`src/rtl/matmul_sequencer.sv`:
```
// Address/strobe sequencer for a single-MAC matrix multiply: walks A rows against
// B columns, paces the MAC one cycle behind the SRAM reads, and strobes each result.
module matmul_sequencer #(
    parameter int unsigned ADDR_W = 16,
    parameter int unsigned DIM_W  = 16
) (
    input  logic                 clk,
    input  logic                 reset_n,
    input  logic                 start_valid,
    output logic                 start_ready,
    output logic [ADDR_W-1:0]    a_raddr,
    output logic [ADDR_W-1:0]    b_raddr,
    input  logic [2*DIM_W-1:0]   a_rdata_hdr,
    input  logic [2*DIM_W-1:0]   b_rdata_hdr,
    output logic                 mac_clear,
    output logic                 mac_acc_en,
    output logic                 res_we,
    output logic [ADDR_W-1:0]    res_waddr,
    output logic                 done,
    output logic                 err
);

    localparam int unsigned HDR_W = 2 * DIM_W;

    typedef enum logic [2:0] {
        S_IDLE,
        S_HDR,
        S_RUN,
        S_LAST,
        S_WRITE,
        S_DONE
    } state_t;

    state_t              state, state_n;
    logic [DIM_W-1:0]    m_dim, m_dim_n;
    logic [DIM_W-1:0]    k_dim, k_dim_n;
    logic [DIM_W-1:0]    n_dim, n_dim_n;
    logic [DIM_W-1:0]    i_cnt, i_cnt_n;
    logic [DIM_W-1:0]    j_cnt, j_cnt_n;
    logic [DIM_W-1:0]    k_cnt, k_cnt_n;
    logic [ADDR_W-1:0]   a_base, a_base_n;
    logic [ADDR_W-1:0]   b_base, b_base_n;
    logic [ADDR_W-1:0]   res_cnt, res_cnt_n;

    logic                start_ready_n;
    logic [ADDR_W-1:0]   a_raddr_n, b_raddr_n, res_waddr_n;
    logic                mac_clear_n, mac_acc_en_n, res_we_n, done_n, err_n;

    logic [DIM_W-1:0]    hdr_m, hdr_k, hdr_kb, hdr_n;
    logic                hdr_bad;

    assign hdr_m   = a_rdata_hdr[HDR_W-1:DIM_W];
    assign hdr_k   = a_rdata_hdr[DIM_W-1:0];
    assign hdr_kb  = b_rdata_hdr[HDR_W-1:DIM_W];
    assign hdr_n   = b_rdata_hdr[DIM_W-1:0];
    assign hdr_bad = (hdr_m == '0) || (hdr_k == '0) || (hdr_n == '0) || (hdr_kb != hdr_k);

    // State and registered outputs
    always_ff @(posedge clk or negedge reset_n) begin
        if (!reset_n) begin
            state       <= S_IDLE;
            m_dim       <= '0;
            k_dim       <= '0;
            n_dim       <= '0;
            i_cnt       <= '0;
            j_cnt       <= '0;
            k_cnt       <= '0;
            a_base      <= '0;
            b_base      <= '0;
            res_cnt     <= '0;
            start_ready <= 1'b1;
            a_raddr     <= '0;
            b_raddr     <= '0;
            res_waddr   <= '0;
            mac_clear   <= 1'b0;
            mac_acc_en  <= 1'b0;
            res_we      <= 1'b0;
            done        <= 1'b0;
            err         <= 1'b0;
        end else begin
            state       <= state_n;
            m_dim       <= m_dim_n;
            k_dim       <= k_dim_n;
            n_dim       <= n_dim_n;
            i_cnt       <= i_cnt_n;
            j_cnt       <= j_cnt_n;
            k_cnt       <= k_cnt_n;
            a_base      <= a_base_n;
            b_base      <= b_base_n;
            res_cnt     <= res_cnt_n;
            start_ready <= start_ready_n;
            a_raddr     <= a_raddr_n;
            b_raddr     <= b_raddr_n;
            res_waddr   <= res_waddr_n;
            mac_clear   <= mac_clear_n;
            mac_acc_en  <= mac_acc_en_n;
            res_we      <= res_we_n;
            done        <= done_n;
            err         <= err_n;
        end
    end

    // Next state; outputs are computed one cycle ahead so they appear registered in the target state
    always_comb begin
        state_n       = state;
        m_dim_n       = m_dim;
        k_dim_n       = k_dim;
        n_dim_n       = n_dim;
        i_cnt_n       = i_cnt;
        j_cnt_n       = j_cnt;
        k_cnt_n       = k_cnt;
        a_base_n      = a_base;
        b_base_n      = b_base;
        res_cnt_n     = res_cnt;
        start_ready_n = 1'b0;
        a_raddr_n     = '0;
        b_raddr_n     = '0;
        res_waddr_n   = res_waddr;
        mac_clear_n   = 1'b0;
        mac_acc_en_n  = 1'b0;
        res_we_n      = 1'b0;
        done_n        = 1'b0;
        err_n         = err;

        case (state)
            S_IDLE: begin
                start_ready_n = 1'b1;
                if (start_valid && start_ready) begin
                    state_n       = S_HDR;
                    start_ready_n = 1'b0;
                    err_n         = 1'b0;
                end
            end

            S_HDR: begin
                m_dim_n = hdr_m;
                k_dim_n = hdr_k;
                n_dim_n = hdr_n;
                if (hdr_bad) begin
                    state_n = S_DONE;
                    done_n  = 1'b1;
                    err_n   = 1'b1;
                end else begin
                    state_n   = S_RUN;
                    i_cnt_n   = '0;
                    j_cnt_n   = '0;
                    k_cnt_n   = '0;
                    a_base_n  = ADDR_W'(1);
                    b_base_n  = ADDR_W'(1);
                    res_cnt_n = '0;
                    a_raddr_n = ADDR_W'(1);
                    b_raddr_n = ADDR_W'(1);
                end
            end

            S_RUN: begin
                mac_acc_en_n = 1'b1;
                mac_clear_n  = (k_cnt == '0);
                if (k_cnt == k_dim - DIM_W'(1)) begin
                    state_n = S_LAST;
                end else begin
                    k_cnt_n   = k_cnt + DIM_W'(1);
                    a_raddr_n = a_raddr + ADDR_W'(1);
                    b_raddr_n = b_raddr + ADDR_W'(1);
                end
            end

            S_LAST: begin
                state_n     = S_WRITE;
                res_we_n    = 1'b1;
                res_waddr_n = res_cnt;
            end

            S_WRITE: begin
                k_cnt_n   = '0;
                res_cnt_n = res_cnt + ADDR_W'(1);
                if ((i_cnt == m_dim - DIM_W'(1)) && (j_cnt == n_dim - DIM_W'(1))) begin
                    state_n = S_DONE;
                    done_n  = 1'b1;
                end else begin
                    // Bases advance by K per step so no multiplier sits on the address path
                    if (j_cnt == n_dim - DIM_W'(1)) begin
                        j_cnt_n  = '0;
                        i_cnt_n  = i_cnt + DIM_W'(1);
                        a_base_n = a_base + ADDR_W'(k_dim);
                        b_base_n = ADDR_W'(1);
                    end else begin
                        j_cnt_n  = j_cnt + DIM_W'(1);
                        b_base_n = b_base + ADDR_W'(k_dim);
                    end
                    state_n   = S_RUN;
                    a_raddr_n = a_base_n;
                    b_raddr_n = b_base_n;
                end
            end

            S_DONE: begin
                state_n       = S_IDLE;
                start_ready_n = 1'b1;
            end

            default: begin
                state_n       = S_IDLE;
                start_ready_n = 1'b1;
            end
        endcase
    end

endmodule

```
`config.mk`:
```
export PLATFORM = ihp-sg13g2
export DESIGN_NAME = matmul_sequencer
export DESIGN_NICKNAME = d
export VERILOG_FILES = /design/src/rtl/matmul_sequencer.sv
export SDC_FILE = /design/constraint.sdc
export NUM_CORES = 1
export LEC_CHECK = 0
export ABC_AREA = 1
export BUFFER_PORTS_ARGS = -buffer_cell sg13g2_buf_1
export CORE_MARGIN = 24
export CORE_UTILIZATION = 55
export DETAILED_ROUTE_END_ITERATION = 8
export MAX_ROUTING_LAYER = Metal4
export PLACE_DENSITY_LB_ADDON = 0.2
export SYNTH_ARGS = -nofsm -noshare
export SYNTH_HDL_FRONTEND = slang
export SYNTH_SLANG_ARGS = --single-unit
```
`constraint.sdc`:
```
create_clock -name clk -period 5.7 [get_ports clk]
set_input_delay 0.285 -clock clk [delete_from_list [all_inputs] [get_ports clk]]
set_output_delay 0.285 -clock clk [all_outputs]
set_load 0.05 [all_outputs]
```
==> results_tabular.tex, run 1 <==
\begin{tabular}{lr}
\hline
Metric & Value \\
\hline
\multicolumn{2}{l}{\textbf{Status}} \\
\quad Outcome & finished clean \\
\multicolumn{2}{l}{\textbf{Synthesis}} \\
\quad Avg Inst Size Synth & approximately 14 um\^{}2 \\
\quad Cell with the most instances after synthesis & nand2\_1 \\
\quad Sequential fraction of the synthesis area & 0.466 \\
\quad Count of mapped cells out of synthesis & around 1,500 \\
\quad Top cells by instance count after synthesis & nand2\_1, inv\_1, dfrbpq\_1 \\
\quad Warnings from Yosys & 1 \\
\quad Predominant post-synthesis flop cell & dfrbpq\_1 \\
\quad Netlist area before placement & around 21,000 um\^{}2 \\
\quad Synth top area share & 0.466 \\
\quad Net count after synthesis & between 1,500 and 2,000 \\
\quad Post-synthesis cell type count & 36 \\
\quad Post-synthesis sequential element count & around 200 \\
\quad Most area-hungry cell type in the Yosys netlist & dfrbpq\_1 \\
\quad Main area contributors after synthesis & dfrbpq\_1, nand2\_1, xnor2\_1, o21ai\_1, inv\_1 \\
\multicolumn{2}{l}{\textbf{Clock tree}} \\
\quad Clock sink count & between 200 and 250 \\
\quad Clock-pin slew of the registers on the worst-case setup and hold paths & about 0.030 ns \\
\quad CTS root buffer & buf\_8 \\
\quad Number of gates resized after cts & 0 \\
\quad Number of buffers added for setup after CTS & 0 \\
\quad Inserted Clock Buffers & 31 \\
\quad Clock tree buffer depth & 3 \\
\quad Clock tree from TritonCTS & built \\
\quad Insertion delay to the later sink of the worst-skew pair & roughly 0.31 ns \\
\quad CTS Hold Bufs & 0 \\
\quad Level count of the clock H-tree & 2 \\
\multicolumn{2}{l}{\textbf{Global routing}} \\
\quad GRT Total Usage & 0.119 \\
\quad Pin count of the biggest net entering global routing & 9 \\
\quad Wire length of the first global-routing pass & between 60,000 and 70,000 um \\
\quad Remaining global-route overflow & 0 \\
\quad Initial antenna violation count & 0 \\
\quad Vias in the first global route & 9,716 \\
\multicolumn{2}{l}{\textbf{Power and ir drop}} \\
\quad Power density over the cells & around 250 nW/um\^{}2 \\
\quad Leakage power figure & $\sim$1000 nW \\
\quad Worst VDD drop & roughly 5400 uV \\
\multicolumn{2}{l}{\textbf{Timing}} \\
\quad Max Freq & about 320 MHz \\
\quad Max Slew Vio Count & 0 \\
\quad Number of max-fanout violations in the final report & 0 \\
\quad Worst max-slew margin expressed relative to the limit & 0.803 \\
\quad Post-route worst hold slack & 0.177 ns \\
\quad Sum of negative setup slack & 0 ns \\
\quad Total of endpoints with negative setup slack in the final report & 0 \\
\quad Maximum clock skew at final layout & 0.0139 ns \\
\quad Number of failing hold endpoints at the final stage & 0 \\
\quad Time the final worst path needs with I/O delays and setup & 3.12 ns \\
\quad Transition at the pin with the smallest max-transition slack & just under 0.5 ns \\
\quad Unrepaired setup endpoints after global routing & no \\
\quad Share of the clock period used by the worst path & 0.547 \\
\multicolumn{2}{l}{\textbf{Job}} \\
\quad Max-Cap Viols & 0 \\
\multicolumn{2}{l}{\textbf{Detailed routing}} \\
\quad Remaining DRCs & 0 \\
\quad Sum of Metal4 wire segment lengths after detailed routing & 1160 um \\
\quad Post-route Metal2 wirelength & 20,500 um \\
\quad Number of vias after detailed routing & between 9,000 and 10,000 \\
\quad Final routed wire length divided by cell count & between 20 and 25 um \\
\quad Number of DRC violations after detailed-routing iteration 0 & around 420 \\
\quad Vias/cell & 5.79 \\
\quad Antenna Nets Post-Route & 0 \\
\quad Routed wire length & around 39,000 um \\
\quad Length of the first detailed-routing pass in iterations & 4 \\
\quad Length of routed Metal3 wiring & between 15,000 and 20,000 um \\
\multicolumn{2}{l}{\textbf{Critical path}} \\
\quad CP most frequent cell & nand2b\_2 \\
\quad Maximum fanout along the worst path & 8 \\
\quad Crit Path Class & reg -> reg \\
\quad Kind of start point of the critical path & flip-flop \\
\quad Category of the worst setup path capture point & flip-flop \\
\quad Arrival time worst endpoint & around 3.3 ns \\
\quad Required time of the worst setup path & about 5.9 ns \\
\quad Slack of the worst reg-to-reg path & around 2.6 ns \\
\quad Max stage delay on crit path & roughly 0.2 ns \\
\quad Master of the slowest instance on the critical path & dfrbpq\_1 \\
\multicolumn{2}{l}{\textbf{Final layout}} \\
\quad Syn-to-layout area delta & 11.1\% \\
\quad Share of layout cells above drive strength 1 & 0.0527 \\
\quad Number of cells in the finished layout apart from fillers & approximately 1,700 \\
\quad Number of diodes & 0 \\
\quad Final Net Count & between 1,500 and 2,000 \\
\multicolumn{2}{l}{\textbf{Floorplan}} \\
\quad Core area & 37,800 um\^{}2 \\
\quad Initial core utilization & 0.559 \\
\quad Std cell rows & 51 \\
\quad Tap cells & 0 \\
\quad Area of the die & 59,500 um\^{}2 \\
\quad Die width & 244 um \\
\quad Die extent in y & 244 um \\
\quad Ports & approximately 120 \\
\multicolumn{2}{l}{\textbf{Placement}} \\
\quad Final weighted congestion in routability-driven placement & 0.614 \\
\quad Instance count after placement with tap cells included & approximately 1,600 \\
\quad Count of buffers from port buffering & 120 \\
\quad HPWL reported at the end of detailed placement & about 31,000 um \\
\multicolumn{2}{l}{\textbf{Hold path}} \\
\quad Class of the tightest hold or removal check & in -> reg \\
\hline
\end{tabular}
-- cell families after synthesis --
logic type,count (synthesis),synth area share
compound gates,229,0.0996
simple gates,611,0.242
buf+inv,278,0.0869
mux,33,0.0285
xor+xnor,112,0.0770
flops,201,0.466
-- routing by layer --
metal,GRT usage,part of all wire,up-vias
Metal1,-,-,5194
Metal4,0,0.030,0
Metal2,0.214,0.53,4221
Metal3,0.137,0.44,144
Metal5,-,0,-
-- sequential cells by signal, summed over array words and instances (netlist names), 3 cells and up --
name,cells
a_base,16
a_raddr,16
b_base,16
b_raddr,16
i_cnt,16
j_cnt,16
k_cnt,16
k_dim,16
m_dim,16
n_dim,16
res_cnt,16
res_waddr,16
state,3
-- layout by cell type (no fill, tap or decap), drive strengths merged --
cell and n:
a21oi 82, nor2b 18, inv 235, and2 4, nand3 78, a21o 2, xor2 21, dfrbpq 201
a22oi 7, nand4 15, nor4 20, nand3b 10, nand2b 37, buf 231, nor3 17, or2 2
and3 3, mux2 33, or4 1, nand2 258, nor2 148, xnor2 91, o21ai 138
-- power breakdown --
part	switching (mW)	internal, mW
clock network	0.415	0.799
logic	1.13	0.705
registers	0.256	2.60
total	1.80	4.10
-- metrics by stage --
step / util / total power, mW / setup slack (ns) / cell area, um^2
after floorplan: - / 4.30 / 3.44 / 21100
after global placement: 0.583 / 4.66 / 2.73 / 22000
after detailed placement: 0.583 / 4.71 / 2.54 / 22000
after CTS: 0.621 / 5.93 / 2.56 / 23400
after global routing: 0.621 / 6.23 / 2.22 / 23400
final: 0.621 / 5.91 / 2.58 / 23400
-- cell type report --
cell class | count | area (um^2)
fill | 1967 | 14300
sequential | 201 | 9850
multi-input combinational | 985 | 9430
clock buffer | 34 | 1430
timing repair buffer | 197 | 1430
inverter | 234 | 1300
clock inverter | 1 | 5.44
-- critical path, delay by kind of cell, from the launching register on --
family | cells | cell delay [ns]
simple gates | 19 | 1.61
flops | 1 | 0.20
xor+xnor | 1 | 0.14
buf+inv | 6 | 0.89
compound gates | 1 | 0.13
-- worst paths after layout --
| kind | start | endpoint | cells past startpoint |
|---|---|---|---|
| max in group asynchronous | reset_n | m_dim[4]$_DFFE_PN0P_ | 7 |
| worst min-delay path | a_rdata_hdr[28] | m_dim[12]$_DFFE_PN0P_ | 3 |
| worst max-delay path | n_dim[0]$_DFFE_PN0P_ | a_base[13]$_DFFE_PN0P_ | 27 |
| worst min register to register | k_cnt[2]$_DFFE_PN0P_ | k_cnt[2]$_DFFE_PN0P_ | 2 |
| worst max register to register | n_dim[0]$_DFFE_PN0P_ | a_base[13]$_DFFE_PN0P_ | 27 |
| min in group asynchronous | reset_n | res_waddr[7]$_DFFE_PN0P_ | 1 |
(Power assumes the default switching activity.)
==> run 2, diff against run 1 <==
--- a/config.mk
+++ b/config.mk
@@ -5,10 +5,10 @@
 export SDC_FILE = /design/constraint.sdc
 export NUM_CORES = 1
 export LEC_CHECK = 0
-export ABC_AREA = 1
+export ABC_AREA = 0
 export BUFFER_PORTS_ARGS = -buffer_cell sg13g2_buf_1
 export CORE_MARGIN = 24
-export CORE_UTILIZATION = 55
+export CORE_UTILIZATION = 54
 export DETAILED_ROUTE_END_ITERATION = 8
 export MAX_ROUTING_LAYER = Metal4
 export PLACE_DENSITY_LB_ADDON = 0.2
==> constraint.sdc (replaced) <==
create_clock -name clk -period 2.6 [get_ports clk]
set_input_delay 0.13 -clock clk [delete_from_list [all_inputs] [get_ports clk]]
set_output_delay 0.13 -clock clk [all_outputs]
set_load 0.05 [all_outputs]
==> run 2 against run 1 <==
Compared with the run above:
- worst hold slack got worse by 0.15 ns
- die area up 6.0%
- largest cell class is now multi-input gates
- clock power increased by 120%
- clock-buffer cell count stayed put
- sequential share of layout area down 2.0 points
- setup slack worse by 2.3 ns
==> results_tabular.tex, run 2 <==
\begin{tabular}{lr}
\hline
Metric & Value \\
\hline
\multicolumn{2}{l}{\textbf{Status}} \\
\quad Outcome & finished clean \\
\multicolumn{2}{l}{\textbf{Timing}} \\
\quad Max Slew Vio Count & 0 \\
\quad Worst max-slew margin expressed relative to the limit & 0.848 \\
\quad Max Freq & 424 MHz \\
\quad Total of endpoints with negative setup slack in the final report & 0 \\
\quad Number of failing hold endpoints at the final stage & 0 \\
\quad Time the final worst path needs with I/O delays and setup & about 2.4 ns \\
\quad Worst setup slack after layout & around 0.24 ns \\
\quad Maximum clock skew at final layout & roughly 0.0087 ns \\
\quad Unrepaired setup endpoints after global routing & no \\
\quad Number of max-fanout violations in the final report & 0 \\
\quad Transition at the pin with the smallest max-transition slack & about 0.38 ns \\
\quad Sum of negative setup slack & 0 ns \\
\quad Share of the clock period used by the worst path & 0.907 \\
\multicolumn{2}{l}{\textbf{Final layout}} \\
\quad Share of layout cells above drive strength 1 & 0.0388 \\
\quad FF+latch area & 9850 um\^{}2 \\
\quad Final Net Count & between 1,500 and 2,000 \\
\quad Most frequent standard cell in the layout excluding fill and tap cells & buf\_1 \\
\quad Most frequent cells in the layout & buf\_1, dfrbpq\_1, o21ai\_1 \\
\quad Number of inserted filler cells in the final layout & between 2,000 and 2,500 \\
\quad Number of diodes & 0 \\
\quad Multi-input gate area in the final layout & around 11,000 um\^{}2 \\
\quad Syn-to-layout area delta & 10.4\% \\
\multicolumn{2}{l}{\textbf{Synthesis}} \\
\quad Main area contributors after synthesis & dfrbpq\_1, mux2\_1, o21ai\_1, xnor2\_1, xor2\_1 \\
\quad Synth top area share & 0.442 \\
\quad Xor/xnor share of the synthesized area & 0.109 \\
\quad Avg Inst Size Synth & $\sim$16 um\^{}2 \\
\quad Count of mapped cells out of synthesis & 1,410 \\
\quad Dominant combinational cell family by area after synthesis & simple AND/OR/NAND/NOR gates \\
\quad Most area-hungry cell type in the Yosys netlist & dfrbpq\_1 \\
\quad Predominant post-synthesis flop cell & dfrbpq\_1 \\
\quad Area fraction in compound gates after synthesis & 0.110 \\
\quad Net count after synthesis & approximately 1,500 \\
\quad Basic-gate share of the synthesized area counting and, or, nand and nor cells & 0.219 \\
\quad Netlist area before placement & between 20,000 and 25,000 um\^{}2 \\
\quad Post-synthesis cell type count & 34 \\
\quad Warnings from Yosys & 1 \\
\quad Post-synthesis sequential element count & roughly 200 \\
\quad Cell with the most instances after synthesis & dfrbpq\_1 \\
\quad Sequential fraction of the synthesis area & 0.442 \\
\quad Top cells by instance count after synthesis & dfrbpq\_1, o21ai\_1, nand2\_1 \\
\quad Share of cell area taken by muxes after synthesis & 0.0643 \\
\multicolumn{2}{l}{\textbf{Global routing}} \\
\quad Initial antenna violation count & 0 \\
\quad GRT Total Usage & 0.120 \\
\quad Vias in the first global route & between 10,000 and 15,000 \\
\quad Pin count of the biggest net entering global routing & 9 \\
\quad Wire length of the first global-routing pass & around 66,000 um \\
\quad Remaining global-route overflow & 0 \\
\multicolumn{2}{l}{\textbf{Critical path}} \\
\quad Category of the worst setup path capture point & flip-flop \\
\quad Maximum fanout along the worst path & 8 \\
\quad Worst R2R Path Depth & 13 \\
\quad Arrival time worst endpoint & about 2.5 ns \\
\quad Required time of the worst setup path & about 2.8 ns \\
\quad Crit Path Class & reg -> reg \\
\quad Kind of start point of the critical path & flip-flop \\
\multicolumn{2}{l}{\textbf{Detailed routing}} \\
\quad Routed wire length & roughly 42,000 um \\
\quad Number of DRC violations after detailed-routing iteration 0 & a little over 500 \\
\quad Length of the first detailed-routing pass in iterations & 5 \\
\quad Number of vias after detailed routing & $\sim$10,000 \\
\quad Final routed wire length divided by cell count & between 20 and 30 um \\
\quad Vias/cell & 6.33 \\
\quad Remaining DRCs & 0 \\
\quad Antenna Nets Post-Route & 0 \\
\multicolumn{2}{l}{\textbf{Placement}} \\
\quad Count of buffers from port buffering & 120 \\
\quad HPWL reported at the end of detailed placement & between 30,000 and 40,000 um \\
\quad Final weighted congestion in routability-driven placement & approximately 0.60 \\
\quad Worst slack after detailed placement & approximately 0.18 ns \\
\multicolumn{2}{l}{\textbf{Power and ir drop}} \\
\quad Power density over the cells & between 500 and 600 nW/um\^{}2 \\
\quad Worst VDD drop & approximately 7500 uV \\
\quad Leakage power figure & roughly 1100 nW \\
\multicolumn{2}{l}{\textbf{Clock tree}} \\
\quad Insertion delay to the later sink of the worst-skew pair & roughly 0.30 ns \\
\quad Inserted Clock Buffers & 31 \\
\quad CTS Hold Bufs & 0 \\
\quad CTS root buffer & buf\_8 \\
\quad Clock-pin slew of the registers on the worst-case setup and hold paths & 0.03 ns \\
\quad Clock tree from TritonCTS & built \\
\quad Clock tree buffer depth & 3 \\
\quad Level count of the clock H-tree & 2 \\
\quad Clock sink count & between 200 and 250 \\
\multicolumn{2}{l}{\textbf{Floorplan}} \\
\quad Std cell rows & 53 \\
\quad Ports & around 120 \\
\quad Area of the die & 63,100 um\^{}2 \\
\quad Die width & $\sim$250 um \\
\quad Die extent in y & between 200 and 300 um \\
\quad Core area & approximately 41,000 um\^{}2 \\
\quad Initial core utilization & 0.548 \\
\quad Tap cells & 0 \\
\multicolumn{2}{l}{\textbf{Hold path}} \\
\quad Number of cells on the worst hold path & 2 \\
\quad Class of the tightest hold or removal check & in -> reg \\
\multicolumn{2}{l}{\textbf{Job}} \\
\quad Max-Cap Viols & 0 \\
\hline
\end{tabular}
## run 2: stage by stage
step / std cells / power (mW) / hold WS (ns) / util / area (um^2)
3_5_place_dp: 1536 / 10.7 / 0.275 / 0.568 / 23100
6_report: 1573 / 13.3 / 0.0293 / 0.605 / 24600
5_1_grt: 1573 / 14.0 / 0.00116 / 0.605 / 24600
3_3_place_gp: 1536 / 10.6 / 0.271 / 0.568 / 23100
4_1_cts: 1571 / 13.4 / 0.00138 / 0.604 / 24600
2_1_floorplan: 1410 / 9.64 / 0.227 / - / 22300
## run 2: report_power, final
group          internal [mW]  switching (mW)
logic                   1.88            2.53
registers               5.52           0.718
clock network           1.75           0.914
## run 2: what timing repair did
action | CTS | global route
setup buffers | 0 | 2
resized for setup | 0 | 1
endpoints found under the setup margin | 0 | 4
## run 2: cell type report
class | count | area share
Timing Repair Buffer | 242 | 0.0741
Inverter | 53 | 0.0117
Clock buffer | 34 | 0.0583
Sequential cell | 201 | 0.400
Clock inverter | 1 | 0.000221
Multi-Input combinational cell | 1042 | 0.455
## run 2: cell families (layout without fill, tap and decap cells)
| logic type | after synthesis | count (layout) |
|---|---|---|
| mux | 79 | 79 |
| buf+inv | 167 | 330 |
| compound gates | 254 | 254 |
| simple gates | 542 | 542 |
| flops | 201 | 201 |
| xor+xnor | 167 | 167 |
## run 2: worst paths after layout
check,start,end,slack [ns]
setup / recovery,n_dim[3]$_DFFE_PN0P_,a_base[15]$_DFFE_PN0P_,0.24
hold / removal,a_rdata_hdr[19],m_dim[3]$_DFFE_PN0P_,0.03
setup reg to reg,n_dim[3]$_DFFE_PN0P_,a_base[15]$_DFFE_PN0P_,0.24
hold reg to reg,res_waddr[3]$_DFFE_PN0P_,res_waddr[3]$_DFFE_PN0P_,0.28
max in group asynchronous,reset_n,res_we$_DFF_PN0_,1.59
min in group asynchronous,reset_n,k_cnt[11]$_DFFE_PN0P_,0.35
## run 2: worst max-delay path, cell delays in order, from the launching register on
cell and delay (ns):
dfrbpq_1 0.21, or4_1 0.27, nor3_1 0.13, mux2_1 0.20, or4_1 0.22, nor4_2 0.20
nand2_1 0.11, o21ai_1 0.16, buf_2 0.16, buf_2 0.15, buf_1 0.16, nor3_1 0.06
a21oi_1 0.12, nand3_1 0.09
## run 2: metal layers
| metal | vias to the layer above | global-route usage | routed length (um) |
|---|---|---|---|
| Metal1 | 5289 | - | - |
| Metal2 | 4522 | 0.221 | 23000 |
| Metal3 | 148 | 0.133 | 17700 |
| Metal4 | 0 | 0.000418 | 858 |
| Metal5 | - | - | 0 |
==> run 3, diff against run 2 <==
--- a/config.mk
+++ b/config.mk
@@ -7,8 +7,10 @@
 export LEC_CHECK = 0
 export ABC_AREA = 0
 export BUFFER_PORTS_ARGS = -buffer_cell sg13g2_buf_1
+export CELL_PAD_IN_SITES_DETAIL_PLACEMENT = 1
+export CELL_PAD_IN_SITES_GLOBAL_PLACEMENT = 1
 export CORE_MARGIN = 24
-export CORE_UTILIZATION = 54
+export CORE_UTILIZATION = 44
 export DETAILED_ROUTE_END_ITERATION = 8
 export MAX_ROUTING_LAYER = Metal4
 export PLACE_DENSITY_LB_ADDON = 0.2
==> run 3 against run 2 <==
Compared with the run above:
- flip-flop and latch count stayed put
- die area rose by 18%
- non-clock buffer count rose by 15
- power grew 1.3%
- fmax fell by 3.1%
- clock skew shrank 0.0052 ns
- critical endpoint is now a_base[7]$_DFFE_PN0P_
==> results_tabular.tex, run 3 (same netlist as run 2, synthesis figures left out) <==
\begin{tabular}{lr}
\hline
Metric & Value \\
\hline
\multicolumn{2}{l}{\textbf{Final layout}} \\
\quad Area of all placed cells without fillers & 24,700 um\^{}2 \\
\quad Number of cells in the finished layout apart from fillers & $\sim$1,600 \\
\quad Final core utilization & 0.502 \\
\quad Syn-to-layout area delta & 10.9\% \\
\quad Most frequent standard cell in the layout excluding fill and tap cells & buf\_1 \\
\quad Most frequent cells in the layout & buf\_1, dfrbpq\_1, o21ai\_1 \\
\quad Final Net Count & about 1,700 \\
\quad Share of layout cells above drive strength 1 & 0.0378 \\
\quad Number of diodes & 0 \\
\multicolumn{2}{l}{\textbf{Floorplan}} \\
\quad Std cell rows & 58 \\
\quad Initial core utilization & 0.452 \\
\quad Core area & between 40,000 and 50,000 um\^{}2 \\
\quad Die extent in y & 273 um \\
\quad Ports & about 120 \\
\quad Die width & 273 um \\
\quad Area of the die & 74,500 um\^{}2 \\
\quad Tap cells & 0 \\
\multicolumn{2}{l}{\textbf{Global routing}} \\
\quad GRT Total Usage & 0.115 \\
\quad Initial antenna violation count & 0 \\
\quad Remaining global-route overflow & 0 \\
\quad Pin count of the biggest net entering global routing & 9 \\
\quad Wire length of the first global-routing pass & between 70,000 and 80,000 um \\
\quad Vias in the first global route & around 11,000 \\
\multicolumn{2}{l}{\textbf{Detailed routing}} \\
\quad Length of the first detailed-routing pass in iterations & 4 \\
\quad Remaining DRCs & 0 \\
\quad Routed wire length & 47,800 um \\
\quad Number of vias after detailed routing & 10,143 \\
\quad Number of DRC violations after detailed-routing iteration 0 & 447 \\
\quad Antenna Nets Post-Route & 0 \\
\quad Final routed wire length divided by cell count & between 30 and 40 um \\
\quad Vias/cell & about 6.4 \\
\multicolumn{2}{l}{\textbf{Hold path}} \\
\quad Hold Path Origin & a\_rdata\_hdr[19] \\
\quad Class of the tightest hold or removal check & in -> reg \\
\quad Number of cells on the worst hold path & 2 \\
\quad Endpoint of the worst hold-timing path & m\_dim[3]\$\_DFFE\_PN0P\_ \\
\multicolumn{2}{l}{\textbf{Clock tree}} \\
\quad Clock tree buffer depth & 3 \\
\quad CTS root buffer & buf\_8 \\
\quad Number of buffers added for setup after CTS & 0 \\
\quad Clock tree from TritonCTS & built \\
\quad Level count of the clock H-tree & 2 \\
\quad Insertion delay to the later sink of the worst-skew pair & approximately 0.3 ns \\
\quad Inserted Clock Buffers & 31 \\
\quad Clock sink count & approximately 200 \\
\quad Clock-pin slew of the registers on the worst-case setup and hold paths & 0.03 ns \\
\multicolumn{2}{l}{\textbf{Timing}} \\
\quad Number of max-fanout violations in the final report & 0 \\
\quad Share of the clock period used by the worst path & 0.936 \\
\quad Max Slew Vio Count & 0 \\
\quad Total of endpoints with negative setup slack in the final report & 0 \\
\quad Max Freq & $\sim$400 MHz \\
\quad Worst setup slack after layout & around 0.17 ns \\
\quad Maximum clock skew at final layout & around 0.0036 ns \\
\quad Time the final worst path needs with I/O delays and setup & about 2.4 ns \\
\quad Post-route worst hold slack & 0.0281 ns \\
\quad Sum of negative setup slack & 0 ns \\
\quad Transition at the pin with the smallest max-transition slack & around 0.33 ns \\
\quad Worst max-slew margin expressed relative to the limit & 0.868 \\
\quad Unrepaired setup endpoints after global routing & no \\
\quad Number of failing hold endpoints at the final stage & 0 \\
\multicolumn{2}{l}{\textbf{Placement}} \\
\quad Instance count after placement with tap cells included & 1,552 \\
\quad Post-place instance area & around 23,000 um\^{}2 \\
\quad Worst slack after detailed placement & 0.100 ns \\
\quad Final weighted congestion in routability-driven placement & between 0.6 and 0.7 \\
\quad HPWL reported at the end of detailed placement & 38,300 um \\
\quad Count of buffers from port buffering & 120 \\
\multicolumn{2}{l}{\textbf{Power and ir drop}} \\
\quad Clk network pwr share & 0.198 \\
\quad Pwr Total & between 10 and 15 mW \\
\quad Worst VDD drop & approximately 9300 uV \\
\quad Logic gate share of total power & 0.339 \\
\quad Fraction of power consumed by sequential logic & 0.463 \\
\quad Internal power consumption & just over 9 mW \\
\quad Sw power & 4.32 mW \\
\quad Leakage power figure & between 1500 and 2000 nW \\
\quad Power density over the cells & about 550 nW/um\^{}2 \\
\quad Net switching fraction of the power & 0.320 \\
\multicolumn{2}{l}{\textbf{Job}} \\
\quad Max-Cap Viols & 0 \\
\multicolumn{2}{l}{\textbf{Critical path}} \\
\quad Category of the worst setup path capture point & flip-flop \\
\quad Required time of the worst setup path & between 2 and 3 ns \\
\quad FF-to-FF End & a\_base[7]\$\_DFFE\_PN0P\_ \\
\quad Kind of start point of the critical path & flip-flop \\
\quad Worst R2R Path Depth & 13 \\
\quad Worst flop-to-flop path startpoint & n\_dim[1]\$\_DFFE\_PN0P\_ \\
\quad Maximum fanout along the worst path & 7 \\
\quad Slack of the worst reg-to-reg path & around 0.17 ns \\
\quad Crit Path Class & reg -> reg \\
\quad Arrival time worst endpoint & $\sim$2.6 ns \\
\multicolumn{2}{l}{\textbf{Status}} \\
\quad Outcome & finished clean \\
\hline
\end{tabular}
run 3: worst max-delay path, stage by stage, from the launching register on:
cell      delay [ns]
dfrbpq_1        0.21
or4_1           0.31
nor3_1          0.15
mux2_1          0.20
or4_1           0.22
nor4_2          0.19
nand2_1         0.14
o21ai_1         0.17
buf_2           0.17
buf_1           0.16
buf_1           0.15
nor2b_1         0.05
o21ai_1         0.11
o21ai_1         0.07
run 3: worst max-delay path by stage:
stage                              start                     end  slack [ns]
floorplan           n_dim[0]$_DFFE_PN0P_   i_cnt[10]$_DFFE_PN0P_        0.57
global placement    n_dim[0]$_DFFE_PN0P_  a_base[10]$_DFFE_PN0P_        0.21
detailed placement  n_dim[0]$_DFFE_PN0P_  a_base[10]$_DFFE_PN0P_        0.10
CTS                 n_dim[0]$_DFFE_PN0P_  a_base[10]$_DFFE_PN0P_        0.12
global route        n_dim[1]$_DFFE_PN0P_    a_raddr[5]$_DFF_PN0_      0.0009
finish              n_dim[1]$_DFFE_PN0P_   a_base[7]$_DFFE_PN0P_        0.17
run 3: power groups by stage:
| stage | registers [mW] | clock network [mW] | logic [mW] |
|---|---|---|---|
| finish | 6.25 | 2.68 | 4.58 |
| global route | 6.37 | 2.82 | 5.03 |
| CTS | 6.26 | 2.70 | 4.59 |
| detailed placement | 6.29 | 0 | 4.57 |
| global placement | 6.26 | 0 | 4.46 |
| floorplan | 6.28 | 0 | 3.36 |
run 3: routing by layer:
layer	vias to the layer above	routed length (um)	track usage
Metal5	-	0	-
Metal4	0	804	0.000523
Metal3	100	21400	0.134
Metal2	4723	25500	0.205
Metal1	5320	-	-
run 3: final cells by class:
type / instances / area [um^2]
Multi-Input combinational cell: 1042 / 11200
Clock inverter: 1 / 5.44
Sequential cell: 201 / 9850
Fill cell: 3327 / 24500
Inverter: 53 / 288
Timing Repair Buffer: 257 / 1960
Clock buffer: 34 / 1430
run 3: what timing repair did:
action	CTS	global route
hold buffers	1	0
endpoints found under the setup margin	0	7
hold endpoints to repair	1	0
gates resized for setup	0	2
